--- src/rtl/risc_v_32_md_ctrl_if.sv ---
`default_nettype none
// ============================================================================
// Module      : risc_v_32_md_ctrl_if
// Description : Bundle between the EX stage and the RV32M multiply/divide
//               sequencer.
//               - master : pipeline side (drives the request, receives the
//                          stall and writeback controls)
//               - slave  : sequencer side
//               Request   : md_req, ex_funct3, ex_rd, divisor_zero, flush
//               Response  : dp_start, dp_is_div, dp_abort, stall, busy,
//                           wb_valid, wb_rd, wb_funct3
// Revision    : 1.0 - initial release
// ============================================================================
interface risc_v_32_md_ctrl_if;
    logic       md_req;
    logic [2:0] ex_funct3;
    logic [4:0] ex_rd;
    logic       divisor_zero;
    logic       flush;

    logic       dp_start;
    logic       dp_is_div;
    logic       dp_abort;
    logic       stall;
    logic       busy;
    logic       wb_valid;
    logic [4:0] wb_rd;
    logic [2:0] wb_funct3;

    modport master (
        output md_req, ex_funct3, ex_rd, divisor_zero, flush,
        input  dp_start, dp_is_div, dp_abort, stall, busy,
               wb_valid, wb_rd, wb_funct3
    );

    modport slave (
        input  md_req, ex_funct3, ex_rd, divisor_zero, flush,
        output dp_start, dp_is_div, dp_abort, stall, busy,
               wb_valid, wb_rd, wb_funct3
    );
endinterface
`default_nettype wire

--- src/rtl/risc_v_32_md_ctrl.sv ---
`default_nettype none
// ============================================================================
// Module      : risc_v_32_md_ctrl
// Description : Sequencer for the RV32M multi-cycle multiply/divide datapath
//               in the EX stage. Accepts one M-extension op, strobes the
//               datapath start, freezes the front of the pipeline while the
//               op iterates and flags the cycle in which the result is ready.
// Ports       : clk  - clock, rising edge
//               rst  - synchronous active-high reset
//               md   - risc_v_32_md_ctrl_if.slave (request/stall/writeback)
// Parameters  : MUL_CYCLES - busy cycles for MUL/MULH/MULHSU/MULHU (>=1)
//               DIV_CYCLES - busy cycles for DIV/DIVU/REM/REMU (>=1)
//               CNT_W      - counter width, holds max(MUL,DIV)_CYCLES-1
// Build macro : MD_ZERO_SKIP_EN - divide by zero finishes after one busy
//               cycle; when undefined divisor_zero is ignored.
// Revision    : 1.0 - initial release
// ============================================================================
module risc_v_32_md_ctrl #(
    parameter int MUL_CYCLES = 2,
    parameter int DIV_CYCLES = 32,
    parameter int CNT_W      = 6
) (
    input  wire logic          clk,
    input  wire logic          rst,
    risc_v_32_md_ctrl_if.slave md
);

    typedef enum logic [1:0] {
        ST_IDLE = 2'd0,
        ST_BUSY = 2'd1,
        ST_DONE = 2'd2
    } state_t;

    localparam logic [CNT_W-1:0] c_mul_last = CNT_W'(MUL_CYCLES - 1);
    localparam logic [CNT_W-1:0] c_div_last = CNT_W'(DIV_CYCLES - 1);

    state_t           r_state;
    state_t           w_state_nxt;
    logic [CNT_W-1:0] r_cnt;
    logic [CNT_W-1:0] w_cnt_nxt;
    logic             r_is_div;
    logic             w_is_div_nxt;
    logic             r_abort;
    logic             w_abort_nxt;
    logic [4:0]       r_rd;
    logic [4:0]       w_rd_nxt;
    logic [2:0]       r_funct3;
    logic [2:0]       w_funct3_nxt;

    logic             w_accept;
    logic [CNT_W-1:0] w_cnt_load;

    // Nothing is accepted while reset is asserted, so dp_start and stall stay
    // low even if EX presents a request during reset.
    assign w_accept = (r_state == ST_IDLE) & md.md_req & ~md.flush & ~rst;

    // Counter preload: last iteration index of the accepted op.
`ifdef MD_ZERO_SKIP_EN
    assign w_cnt_load = md.ex_funct3[2] ? (md.divisor_zero ? '0 : c_div_last)
                                        : c_mul_last;
`else
    logic w_unused_divisor_zero;
    assign w_unused_divisor_zero = md.divisor_zero;
    assign w_cnt_load = md.ex_funct3[2] ? c_div_last : c_mul_last;
`endif

    // ------------------------------------------------------------------------
    // State register
    // ------------------------------------------------------------------------
    always_ff @(posedge clk) begin
        if (rst) begin
            r_state  <= ST_IDLE;
            r_cnt    <= '0;
            r_is_div <= 1'b0;
            r_abort  <= 1'b0;
            r_rd     <= '0;
            r_funct3 <= '0;
        end else begin
            r_state  <= w_state_nxt;
            r_cnt    <= w_cnt_nxt;
            r_is_div <= w_is_div_nxt;
            r_abort  <= w_abort_nxt;
            r_rd     <= w_rd_nxt;
            r_funct3 <= w_funct3_nxt;
        end
    end

    // ------------------------------------------------------------------------
    // Next-state logic
    // ------------------------------------------------------------------------
    always_comb begin
        w_state_nxt  = r_state;
        w_cnt_nxt    = r_cnt;
        w_is_div_nxt = r_is_div;
        w_abort_nxt  = 1'b0;
        w_rd_nxt     = r_rd;
        w_funct3_nxt = r_funct3;

        case (r_state)
            ST_IDLE: begin
                if (w_accept) begin
                    w_state_nxt  = ST_BUSY;
                    w_cnt_nxt    = w_cnt_load;
                    w_is_div_nxt = md.ex_funct3[2];
                    w_rd_nxt     = md.ex_rd;
                    w_funct3_nxt = md.ex_funct3;
                end
            end
            ST_BUSY: begin
                if (md.flush) begin
                    // Killed mid-iteration: datapath must drop its partial state.
                    w_state_nxt  = ST_IDLE;
                    w_abort_nxt  = 1'b1;
                    w_is_div_nxt = 1'b0;
                end else if (r_cnt == '0) begin
                    w_state_nxt = ST_DONE;
                end else begin
                    w_cnt_nxt = r_cnt - 1'b1;
                end
            end
            ST_DONE: begin
                // The request still visible here is the op just completed.
                w_state_nxt  = ST_IDLE;
                w_is_div_nxt = 1'b0;
            end
            default: begin
                w_state_nxt = ST_IDLE;
            end
        endcase
    end

    // ------------------------------------------------------------------------
    // Outputs
    // ------------------------------------------------------------------------
    assign md.dp_start  = w_accept;
    assign md.stall     = w_accept | (r_state == ST_BUSY);
    assign md.busy      = (r_state != ST_IDLE);
    assign md.wb_valid  = (r_state == ST_DONE) & ~md.flush;
    assign md.dp_is_div = r_is_div;
    assign md.dp_abort  = r_abort;
    assign md.wb_rd     = r_rd;
    assign md.wb_funct3 = r_funct3;

endmodule
`default_nettype wire
--- src/flat_wrapper.sv ---
// flat-port wrapper written by rule: the top's interface ports become plain ports
module risc_v_32_md_ctrl_flat 
#(
    parameter int MUL_CYCLES = 2,
    parameter int DIV_CYCLES = 32,
    parameter int CNT_W      = 6
)
  (clk, rst, md_md_req, md_ex_funct3, md_ex_rd, md_divisor_zero, md_flush, md_dp_start, md_dp_is_div, md_dp_abort, md_stall, md_busy, md_wb_valid, md_wb_rd, md_wb_funct3);
  risc_v_32_md_ctrl_if md_i ();
  input  wire logic clk;
  input  wire logic rst;
  input wire logic [$bits(md_i.md_req)-1:0] md_md_req;
  input wire logic [$bits(md_i.ex_funct3)-1:0] md_ex_funct3;
  input wire logic [$bits(md_i.ex_rd)-1:0] md_ex_rd;
  input wire logic [$bits(md_i.divisor_zero)-1:0] md_divisor_zero;
  input wire logic [$bits(md_i.flush)-1:0] md_flush;
  output wire logic [$bits(md_i.dp_start)-1:0] md_dp_start;
  output wire logic [$bits(md_i.dp_is_div)-1:0] md_dp_is_div;
  output wire logic [$bits(md_i.dp_abort)-1:0] md_dp_abort;
  output wire logic [$bits(md_i.stall)-1:0] md_stall;
  output wire logic [$bits(md_i.busy)-1:0] md_busy;
  output wire logic [$bits(md_i.wb_valid)-1:0] md_wb_valid;
  output wire logic [$bits(md_i.wb_rd)-1:0] md_wb_rd;
  output wire logic [$bits(md_i.wb_funct3)-1:0] md_wb_funct3;
  assign md_i.md_req = md_md_req;
  assign md_i.ex_funct3 = md_ex_funct3;
  assign md_i.ex_rd = md_ex_rd;
  assign md_i.divisor_zero = md_divisor_zero;
  assign md_i.flush = md_flush;
  assign md_dp_start = md_i.dp_start;
  assign md_dp_is_div = md_i.dp_is_div;
  assign md_dp_abort = md_i.dp_abort;
  assign md_stall = md_i.stall;
  assign md_busy = md_i.busy;
  assign md_wb_valid = md_i.wb_valid;
  assign md_wb_rd = md_i.wb_rd;
  assign md_wb_funct3 = md_i.wb_funct3;
  risc_v_32_md_ctrl #(.MUL_CYCLES(MUL_CYCLES), .DIV_CYCLES(DIV_CYCLES), .CNT_W(CNT_W)) u_core (.clk(clk), .rst(rst), .md(md_i));
endmodule
--- config.mk ---
export PLATFORM = asap7
export DESIGN_NAME = risc_v_32_md_ctrl_flat
export DESIGN_NICKNAME = d
export VERILOG_FILES = /design/src/rtl/risc_v_32_md_ctrl_if.sv /design/src/rtl/risc_v_32_md_ctrl.sv /design/src/flat_wrapper.sv
export SDC_FILE = /design/constraint.sdc
export NUM_CORES = 1
export LEC_CHECK = 0
export ABC_AREA = 1
export BUFFER_PORTS_ARGS = -buffer_cell BUFx2_ASAP7_75t_R
export CORE_MARGIN = 0.5
export CORE_UTILIZATION = 57
export CORNER = WC
export DETAILED_ROUTE_END_ITERATION = 12
export PLACE_DENSITY = 0.85
export SYNTH_ARGS = -nofsm -noshare
export SYNTH_HDL_FRONTEND = slang
export SYNTH_SLANG_ARGS = --single-unit
--- constraint.sdc ---
# times in ps, capacitances in fF
create_clock -name clk -period 830 [get_ports clk]
set_clock_uncertainty 20 [all_clocks]
set_input_delay 41.5 -clock clk [delete_from_list [all_inputs] [get_ports clk]]
set_output_delay 41.5 -clock clk [all_outputs]
set_load 1 [all_outputs]
==> results of run 1 <==
==> worst max-delay path, cell delays in order (launching register included) <==
cell and delay (ps):
DFFHQNx1_ASAP7_75t_R 110, AND2x2_ASAP7_75t_R 57, NAND3x2_ASAP7_75t_R 57, INVx3_ASAP7_75t_R 43, BUFx2_ASAP7_75t_R 42
==> Yosys cell counts <==
cell type,instances
NAND2x1_ASAP7_75t_R,10
INVx2_ASAP7_75t_R,1
XNOR2x2_ASAP7_75t_R,1
AO21x1_ASAP7_75t_R,3
NOR2x2_ASAP7_75t_R,3
INVx1_ASAP7_75t_R,22
AOI21x1_ASAP7_75t_R,9
OR2x2_ASAP7_75t_R,1
OA21x2_ASAP7_75t_R,16
AND4x1_ASAP7_75t_R,1
BUFx6f_ASAP7_75t_R,1
DFFHQNx1_ASAP7_75t_R,18
NAND2x2_ASAP7_75t_R,1
INVx3_ASAP7_75t_R,1
NOR2x1_ASAP7_75t_R,5
NOR3x1_ASAP7_75t_R,1
XOR2x2_ASAP7_75t_R,1
AND2x2_ASAP7_75t_R,5
AND3x1_ASAP7_75t_R,3
OAI21x1_ASAP7_75t_R,9
NAND3x1_ASAP7_75t_R,1
NAND3x2_ASAP7_75t_R,1
BUFx2_ASAP7_75t_R,2
==> flip-flops by register name, summed over array words and instances, names as in the netlist <==
| register | cells |
|---|---|
| u_core.md.wb_rd | 5 |
| u_core.md.dp_is_div | 1 |
| u_core.md.wb_funct3 | 3 |
| u_core.r_cnt | 6 |
| u_core.r_state | 2 |
| u_core.md.dp_abort | 1 |
==> cell families (layout without fill, tap and decap cells) <==
group	after synthesis	count (layout)	share of synthesized area [%]
and+or+nand+nor	32	32	23.7
DFF	18	18	36.6
AOI/OAI and AO/OA	37	37	27.8
buffers and inverters	27	63	9.65
xor gates and xnor gates	2	2	2.24
==> path summary, 6_finish.rpt <==
kind,to,slack [ps],cells after the start
max,md_dp_start,392,4
min,u_core.r_cnt[3],7,3
max reg2reg,u_core.r_cnt[1],421,5
min reg2reg,u_core.md.dp_is_div,82,3
==> cells in the final DEF, fill, tap and decap left out <==
| cell type | count |
|---|---|
| NAND2x2_ASAP7_75t_R | 1 |
| AO21x1_ASAP7_75t_R | 3 |
| INVx1_ASAP7_75t_R | 22 |
| BUFx4f_ASAP7_75t_R | 1 |
| OR2x2_ASAP7_75t_R | 1 |
| NAND3x2_ASAP7_75t_R | 1 |
| NOR2x1_ASAP7_75t_R | 5 |
| AND3x1_ASAP7_75t_R | 3 |
| INVx2_ASAP7_75t_R | 1 |
| AOI21x1_ASAP7_75t_R | 9 |
| INVx3_ASAP7_75t_R | 1 |
| NAND3x1_ASAP7_75t_R | 1 |
| DFFHQNx1_ASAP7_75t_R | 18 |
| XOR2x2_ASAP7_75t_R | 1 |
| NAND2x1_ASAP7_75t_R | 10 |
| NOR3x1_ASAP7_75t_R | 1 |
| XNOR2x2_ASAP7_75t_R | 1 |
| AND2x2_ASAP7_75t_R | 5 |
| AND4x1_ASAP7_75t_R | 1 |
| BUFx2_ASAP7_75t_R | 38 |
| OAI21x1_ASAP7_75t_R | 9 |
| NOR2x2_ASAP7_75t_R | 3 |
| OA21x2_ASAP7_75t_R | 16 |
==> power groups by stage <==
stage                     combinational, mW  sequential (mW)  clock (mW)
after floorplan                     0.00795           0.0231           0
after global placement              0.00979           0.0232           0
after detailed placement            0.00993           0.0232           0
after CTS                            0.0106           0.0223      0.0108
after global routing                 0.0111           0.0224      0.0114
final                                0.0105           0.0223      0.0107
==> metrics by stage <==
stage / total power, mW / area (um^2)
3_5_place_dp: 0.0331 / 16.9
4_1_cts: 0.0437 / 18.0
6_report: 0.0435 / 18.0
3_3_place_gp: 0.0330 / 16.9
2_1_floorplan: 0.0311 / 14.3
5_1_grt: 0.0449 / 18.0
==> layout make-up <==
| type | count | area (um^2) |
|---|---|---|
| multi-input cells | 71 | 7.71 |
| fillers | 129 | 6.15 |
| flip-flops and latches | 18 | 5.25 |
| repair buffers | 35 | 2.55 |
| inverters | 24 | 1.09 |
| well taps | 36 | 1.05 |
| clock buffers | 4 | 0.335 |
==> layer usage <==
metal	routed length (um)	global-route usage (%)	up-vias
M4	12	1.94	17
M6	0	0	0
M5	8	3.24	0
M7	0	0	-
M3	123	19.6	42
M2	82	18.5	515
M1	-	-	436
==> repair_timing <==
action,4_1_cts,5_1_grt
setup endpoints to repair,0,0
hold buffers,10,0
hold endpoints to repair,11,0
==> metrics.csv, run 1 <==
stage,metric,value,unit
drt,first-iteration detailed-routing DRC count,19,
clocking,H-tree Lvls,1,
floorplanning,width of the die,6.02,um
floorplanning,Placeable Area,24.1,um^2
drt,ANT nets after route,0,
cells_and_area,layout-stage area growth over the synthesis result,25.4,%
worst_setup_path,required time of the worst setup path,769,ps
clocking,number of clock buffers inserted by TritonCTS,3,
clocking,Clock Root Buffer,BUFx2_ASAP7_75t_R,
power_and_ir_drop,net switching power figure,0.0123,mW
logic_synthesis,sequential element share of the synthesized area,36.6,%
cells_and_area,antenna fix cells,0,
timing,accumulated negative setup slack,0,ps
logic_synthesis,synthesized area divided by synthesized cell count,0.124,um^2
timing,Achievable Freq,2280,MHz
outcome,status,finished clean,
worst_setup_path,Crit Path Category,flip-flop to output pin,
floorplanning,starting utilization of the core area,59.4,%
power_and_ir_drop,power density cells,2420,nW/um^2
worst_setup_path,CP Capture Type,output pin,
worst_setup_path,RR Startpoint,u_core.r_state[0],
floorplanning,DIE AREA,36.2,um^2
logic_synthesis,area share of the largest cell type after synthesis,36.6,%
clocking,Clock transition at path regs,49,ps
floorplanning,I/O Pins,27,
power_and_ir_drop,combinational share of power,24.2,%
floorplanning,number of rows in the core area,18,
placement,Port-buffer cells,25,
logic_synthesis,count of unique library cells instantiated by Yosys,23,
grt,overflow left after global routing,0,
clocking,insertion delay of the later-clocked pin in the worst-skew pair,65,ps
drt,via count normalized by instance count,5.37,
worst_hold_path,worst hold path type,input pin to flip-flop,
drt,first drt pass iteration count,2,
placement,half-perimeter wire length after detailed placement,172,um
clocking,number of clock sinks,18,
grt,via count of the first global-routing pass,1039,
logic_synthesis,leading cell types by total area after synthesis,"DFFHQNx1_ASAP7_75t_R 37%, OA21x2_ASAP7_75t_R 11%, AOI21x1_ASAP7_75t_R 7.3%, OAI21x1_ASAP7_75t_R 7.3%, INVx1_ASAP7_75t_R 6.7%",
power_and_ir_drop,leakage power,225,nW
drt,drt total wl,226,um
timing,number of endpoints failing setup at the final stage,0,
worst_setup_path,category of the worst setup path launch point,flip-flop,
drt,vias after detailed routing,1010,
cells_and_area,count of non-filler cells in the finished layout,188,
cells_and_area,layout net count,166,
timing,endpoints failing hold,0,
power_and_ir_drop,share of total power consumed by net switching,28.2,%
power_and_ir_drop,Cell Int Power,0.0310,mW
logic_synthesis,number of warnings issued by yosys,1,
grt,global-route wire length before repair,406,um
timing,number of pins exceeding their max-slew limit in the final report,0,
logic_synthesis,post-synthesis cell count,116,
timing,pin slew with the least headroom to its limit,183,ps
clocking,"buffers from clock root to sink, at most",2,
cells_and_area,proportion of layout cells with a drive suffix above 1,46.1,%
timing,Final WS setup,392,ps
placement,pre-CTS WS,417,ps
drt,post-detailed-route wirelength per cell,1.20,um
cells_and_area,Final Core Density,74.5,%
timing,final-layout worst hold slack,7.11,ps
clocking,total of cells resized after clock tree synthesis,0,
clocking,# Post-CTS Setup Buffers,0,
timing,minimum period implied by the final worst setup slack,438,ps
clocking,clock tree from TritonCTS,done,
placement,routability congestion estimate from global placement,0.512,
grt,global routing usage summed across all routing layers,8.96,%
logic_synthesis,total of flip-flops plus latches after synthesis,18,
timing,unrepaired setup endpoints after global routing,false,
logic_synthesis,synthesized area,14.3,um^2
placement,number of cells after detailed placement,174,
timing,worst rel slew slack,42.9,%
logic_synthesis,nets in the synthesized netlist,129,
power_and_ir_drop,part of the power in the clock network,24.6,%
worst_setup_path,worst-path maximum fanout,13,
worst_setup_path,arrival time worst endpoint,377,ps
drt,DRC errors left,0,
worst_setup_path,startpoint of the most critical setup path,u_core.r_state[0],
worst_hold_path,launch instance of the worst min-delay path,rst,
flow_run,Max Cap Violations,0,
timing,Tcrit/Tclk final,52.8,%
power_and_ir_drop,maximum ir drop on the vdd rail,1.12,mV
floorplanning,vertical extent of the die,6.02,um
logic_synthesis,cell type with the largest total area after synthesis,DFFHQNx1_ASAP7_75t_R,
power_and_ir_drop,part of the power in registers,51.3,%
grt,largest net degree at the start of global routing,15,
Power figures use the tool's default switching activity.
==> run 2, diff against run 1 <==
- CORE_UTILIZATION: 57 -> 53
- PLACE_DENSITY: 0.85 -> 0.8
- clock period: 830 -> 430 ps (I/O delays scaled with it)
==> metrics.csv, run 2 (same netlist as run 1, synthesis figures left out) <==
stage,metric,value,unit
placement,half-perimeter wire length after detailed placement,169,um
cells_and_area,count of non-filler cells in the finished layout,201,
cells_and_area,area taken by multi-input logic gates,7.71,um^2
cells_and_area,layout net count,177,
timing,unrepaired setup endpoints after global routing,false,
power_and_ir_drop,maximum ir drop on the vdd rail,2.12,mV
clocking,H-tree Lvls,1,
timing,accumulated negative setup slack,0,ps
power_and_ir_drop,part of the power in the clock network,24.9,%
outcome,status,finished clean,
drt,first-iteration detailed-routing DRC count,19,
timing,endpoints failing hold,0,
grt,overflow left after global routing,0,
clocking,number of clock sinks,18,
drt,first drt pass iteration count,2,
timing,final-layout worst hold slack,3.04,ps
timing,Tcrit/Tclk final,93.0,%
timing,Achievable Freq,2500,MHz
grt,largest net degree at the start of global routing,15,
cells_and_area,proportion of layout cells with a drive suffix above 1,49.7,%
drt,drt total wl,228,um
timing,minimum period implied by the final worst setup slack,400,ps
timing,number of endpoints failing setup at the final stage,0,
worst_setup_path,category of the worst setup path launch point,flip-flop,
worst_setup_path,arrival time worst endpoint,358,ps
drt,vias after detailed routing,1081,
power_and_ir_drop,net switching power figure,0.0245,mW
drt,via count normalized by instance count,5.38,
cells_and_area,area occupied by registers,5.25,um^2
floorplanning,number of rows in the core area,19,
clocking,clock tree from TritonCTS,done,
placement,number of cells after detailed placement,177,
clocking,"buffers from clock root to sink, at most",2,
power_and_ir_drop,share of total power consumed by net switching,28.6,%
placement,Port-buffer cells,25,
cells_and_area,most common library cell in the layout ignoring fill and taps,BUFx2_ASAP7_75t_R,
power_and_ir_drop,leakage power,235,nW
flow_run,Max Cap Violations,0,
cells_and_area,largest register by flop count,u_core.r_cnt,
grt,via count of the first global-routing pass,1059,
clocking,Clock transition at path regs,51,ps
power_and_ir_drop,power density cells,4540,nW/um^2
drt,post-detailed-route wirelength per cell,1.13,um
worst_hold_path,worst hold path type,input pin to flip-flop,
cells_and_area,most frequent cells in the layout,"49 x BUFx2_ASAP7_75t_R, 22 x INVx1_ASAP7_75t_R, 18 x DFFHQNx1_ASAP7_75t_R, 16 x OA21x2_ASAP7_75t_R, 10 x NAND2x1_ASAP7_75t_R",
floorplanning,DIE AREA,38.5,um^2
power_and_ir_drop,Cell Int Power,0.0609,mW
floorplanning,vertical extent of the die,6.20,um
clocking,# Post-CTS Setup Buffers,0,
timing,number of pins exceeding their max-slew limit in the final report,0,
grt,global routing usage summed across all routing layers,8.92,%
cells_and_area,post-route standard cell area excluding fillers,18.9,um^2
placement,routability congestion estimate from global placement,0.487,
floorplanning,width of the die,6.20,um
cells_and_area,max FFs per register,6,
worst_setup_path,required time of the worst setup path,389,ps
grt,global-route wire length before repair,411,um
cells_and_area,layout-stage area growth over the synthesis result,31.4,%
placement,pre-CTS WS,48.4,ps
worst_setup_path,Crit Path Category,flip-flop to output pin,
timing,worst rel slew slack,43.3,%
clocking,insertion delay of the later-clocked pin in the worst-skew pair,68,ps
clocking,Clock Root Buffer,BUFx2_ASAP7_75t_R,
drt,ANT nets after route,0,
timing,pin slew with the least headroom to its limit,181,ps
power_and_ir_drop,total power of the final layout,0.0856,mW
cells_and_area,antenna fix cells,0,
timing,Final WS setup,30.2,ps
worst_setup_path,worst-path maximum fanout,10,
cells_and_area,number of fill cells,147,
floorplanning,starting utilization of the core area,54.5,%
placement,area post-placement,17.1,um^2
drt,DRC errors left,0,
clocking,number of clock buffers inserted by TritonCTS,3,
power_and_ir_drop,part of the power in registers,50.2,%
floorplanning,I/O Pins,27,
power_and_ir_drop,combinational share of power,24.9,%
worst_setup_path,CP Capture Type,output pin,
floorplanning,Placeable Area,26.3,um^2
cells_and_area,Final Core Density,71.6,%
-- run 2: cell types whose count changed in the layout (fill, tap and decap cells not counted), sizes merged --
cell,delta
BUF,+11
-- run 2: final timing paths --
kind | slack (ps) | start | to | depth (start not counted)
worst min-delay path | 3 | rst | u_core.r_cnt[4] | 5
worst max-delay path | 30 | u_core.r_state[0] | md_dp_start | 4
worst max register to register | 48 | u_core.r_state[0] | u_core.r_cnt[1] | 5
worst min register to register | 82 | u_core.md.dp_is_div | u_core.md.dp_is_div | 3
-- run 2: final cells by class --
type,instances,share of cell area (%)
multi-input combinational,71,40.9
sequential,18,27.8
timing repair buffer,46,17.8
tap,38,5.88
inverter,24,5.80
clock buffer,4,1.78
-- run 2: power by group through the flow --
stage               registers, mW  logic, mW  clock network (mW)
floorplan                  0.0446     0.0152                   0
global placement           0.0447     0.0189                   0
detailed placement         0.0447     0.0191                   0
CTS                        0.0430     0.0215              0.0214
global route               0.0431     0.0226              0.0228
finish                     0.0430     0.0214              0.0213
-- run 2: metal layers --
metal	global-route usage [%]	wire, um	up-vias
M5	4.10	11	0
M1	-	-	458
M7	0	0	-
M3	18.6	113	47
M6	0	0	0
M2	18.9	86	558
M4	1.99	17	18
-- run 2: repair_timing --
item | 4_1_cts | 5_1_grt
endpoints found under the hold margin | 13 | 0
hold buffers | 20 | 0
resized for setup | 0 | 0
-- run 2: worst max-delay path, cell delays in order, from the launching register on --
cell	delay, ps
DFFHQNx1_ASAP7_75t_R	111
AND2x2_ASAP7_75t_R	56
NAND3x2_ASAP7_75t_R	44
INVx3_ASAP7_75t_R	38
BUFx2_ASAP7_75t_R	40
==> run 3, diff against run 2 <==
- CORE_MARGIN: 0.5 -> unset
- TNS_END_PERCENT: unset -> 10
==> metrics.csv, run 3 (same netlist as run 1, synthesis figures left out) <==
stage,metric,value,unit
outcome,status,finished clean,
cells_and_area,max FFs per register,6,
drt,ANT nets after route,0,
clocking,"buffers from clock root to sink, at most",2,
power_and_ir_drop,net switching power figure,0.0247,mW
worst_setup_path,CP peak stage delay,110,ps
clocking,Clock Root Buffer,BUFx2_ASAP7_75t_R,
cells_and_area,layout net count,178,
grt,global-route wire length before repair,456,um
drt,M4 wire length,30,um
drt,detailed-routed wire length on M3,132,um
power_and_ir_drop,leakage power,237,nW
placement,number of cells after detailed placement,176,
timing,minimum period implied by the final worst setup slack,398,ps
placement,half-perimeter wire length after detailed placement,187,um
worst_setup_path,Crit Path Category,flip-flop to output pin,
worst_hold_path,worst hold path type,input pin to flip-flop,
floorplanning,vertical extent of the die,7.20,um
power_and_ir_drop,Cell Int Power,0.0610,mW
flow_run,Max Cap Violations,0,
power_and_ir_drop,combinational share of power,25.3,%
power_and_ir_drop,maximum ir drop on the vdd rail,2.46,mV
clocking,# Post-CTS Setup Buffers,0,
worst_setup_path,category of the worst setup path launch point,flip-flop,
clocking,clock tree from TritonCTS,done,
floorplanning,I/O Pins,27,
cells_and_area,count of non-filler cells in the finished layout,200,
worst_setup_path,RR Startpoint,u_core.r_cnt[0],
drt,drt total wl,265,um
timing,final-layout worst hold slack,6.82,ps
worst_setup_path,arrival time worst endpoint,356,ps
worst_setup_path,setup slack of the worst register-to-register path,45,ps
worst_setup_path,CP Capture Type,output pin,
floorplanning,number of rows in the core area,18,
worst_setup_path,worst path cell trace,"AND2x2, NAND3x2, INVx3, BUFx2",
power_and_ir_drop,share of total power consumed by net switching,28.7,%
clocking,insertion delay of the later-clocked pin in the worst-skew pair,68,ps
timing,unrepaired setup endpoints after global routing,false,
cells_and_area,antenna fix cells,0,
grt,via count of the first global-routing pass,1129,
worst_setup_path,number of buffer and inverter instances along the worst setup path,2,
clocking,Clock transition at path regs,48,ps
timing,number of pins exceeding their max-slew limit in the final report,0,
timing,Achievable Freq,2510,MHz
grt,largest net degree at the start of global routing,15,
drt,vias after detailed routing,1077,
clocking,number of clock sinks,18,
worst_setup_path,required time of the worst setup path,389,ps
grt,overflow left after global routing,0,
cells_and_area,layout-stage area growth over the synthesis result,31.5,%
cells_and_area,largest register by flop count,u_core.r_cnt,
cells_and_area,most frequent cells in the layout,"50 x BUFx2_ASAP7_75t_R, 22 x INVx1_ASAP7_75t_R, 18 x DFFHQNx1_ASAP7_75t_R, 16 x OA21x2_ASAP7_75t_R, 10 x NAND2x1_ASAP7_75t_R",
placement,routability congestion estimate from global placement,0.515,
floorplanning,starting utilization of the core area,57.5,%
drt,post-detailed-route wirelength per cell,1.33,um
drt,DRC errors left,0,
floorplanning,DIE AREA,51.9,um^2
worst_hold_path,launch instance of the worst min-delay path,md_md_req,
timing,number of endpoints failing setup at the final stage,0,
worst_setup_path,startpoint of the most critical setup path,u_core.r_state[0],
drt,first drt pass iteration count,3,
timing,endpoints failing hold,0,
floorplanning,Placeable Area,24.9,um^2
placement,area post-placement,17.1,um^2
power_and_ir_drop,power density cells,4550,nW/um^2
worst_setup_path,kind of cell with the highest combined delay on the critical path,flip-flops,
clocking,hold_buf cts,20,
cells_and_area,post-route standard cell area excluding fillers,18.9,um^2
timing,pin slew with the least headroom to its limit,189,ps
timing,accumulated negative setup slack,0,ps
grt,global routing usage summed across all routing layers,7.07,%
timing,worst rel slew slack,41.1,%
worst_setup_path,worst-path maximum fanout,10,
timing,Tcrit/Tclk final,92.5,%
drt,via count normalized by instance count,5.39,
clocking,total of cells resized after clock tree synthesis,0,
placement,Port-buffer cells,25,
worst_setup_path,standard cell with the maximum stage delay on the critical path,DFFHQNx1_ASAP7_75t_R,
drt,first-iteration detailed-routing DRC count,25,
drt,post-route M2 wirelength,90,um
cells_and_area,most common library cell in the layout ignoring fill and taps,BUFx2_ASAP7_75t_R,
cells_and_area,proportion of layout cells with a drive suffix above 1,50.0,%
clocking,number of clock buffers inserted by TritonCTS,3,
clocking,H-tree Lvls,1,
power_and_ir_drop,total power of the final layout,0.0859,mW
power_and_ir_drop,part of the power in the clock network,24.6,%
power_and_ir_drop,part of the power in registers,50.1,%
floorplanning,width of the die,7.20,um
[run 3: path summary, 6_finish.rpt]
check                              to  cells after the start
setup / recovery          md_dp_start                      4
hold / removal    u_core.md.dp_is_div                      5
setup reg to reg      u_core.r_cnt[4]                      6
hold reg to reg   u_core.md.dp_is_div                      3
[run 3: power groups by stage]
stage	combinational (mW)	sequential, mW	clock, mW
after floorplan	0.0152	0.0446	0
after global placement	0.0190	0.0447	0
after detailed placement	0.0193	0.0447	0
after CTS	0.0217	0.0430	0.0214
after global routing	0.0229	0.0432	0.0225
final	0.0217	0.0430	0.0211
[run 3: per-layer routing]
metal	global-route usage (%)	vias up	part of all wire [%]
M7	0	-	0
M6	0	0	0
M5	2.60	0	4.2
M4	4.34	15	11
M3	14.7	50	50
M2	13.0	552	34
M1	-	460	-
[run 3: worst min-delay path: stages]
cell and delay (ps):
BUFx2_ASAP7_75t_R 27, NAND2x1_ASAP7_75t_R 14, AO21x1_ASAP7_75t_R 29, NAND2x1_ASAP7_75t_R 16
AOI21x1_ASAP7_75t_R 14
[run 3: stage by stage]
| stage | setup slack, ps | util [%] |
|---|---|---|
| after floorplan | 84.8 | - |
| after global placement | 56.7 | 68.5 |
| after detailed placement | 52.4 | 68.5 |
| after CTS | 29.2 | 75.7 |
| after global routing | 15.1 | 75.7 |
| final | 32.1 | 75.7 |
[run 3: area by class of cell]
type,count,area [um^2]
Clock buffer,4,0.335
Fill cell,137,6.07
Inverter,24,1.09
Multi-Input combinational cell,71,7.71
Sequential cell,18,5.25
Tap cell,36,1.05
Timing Repair Buffer,47,3.43
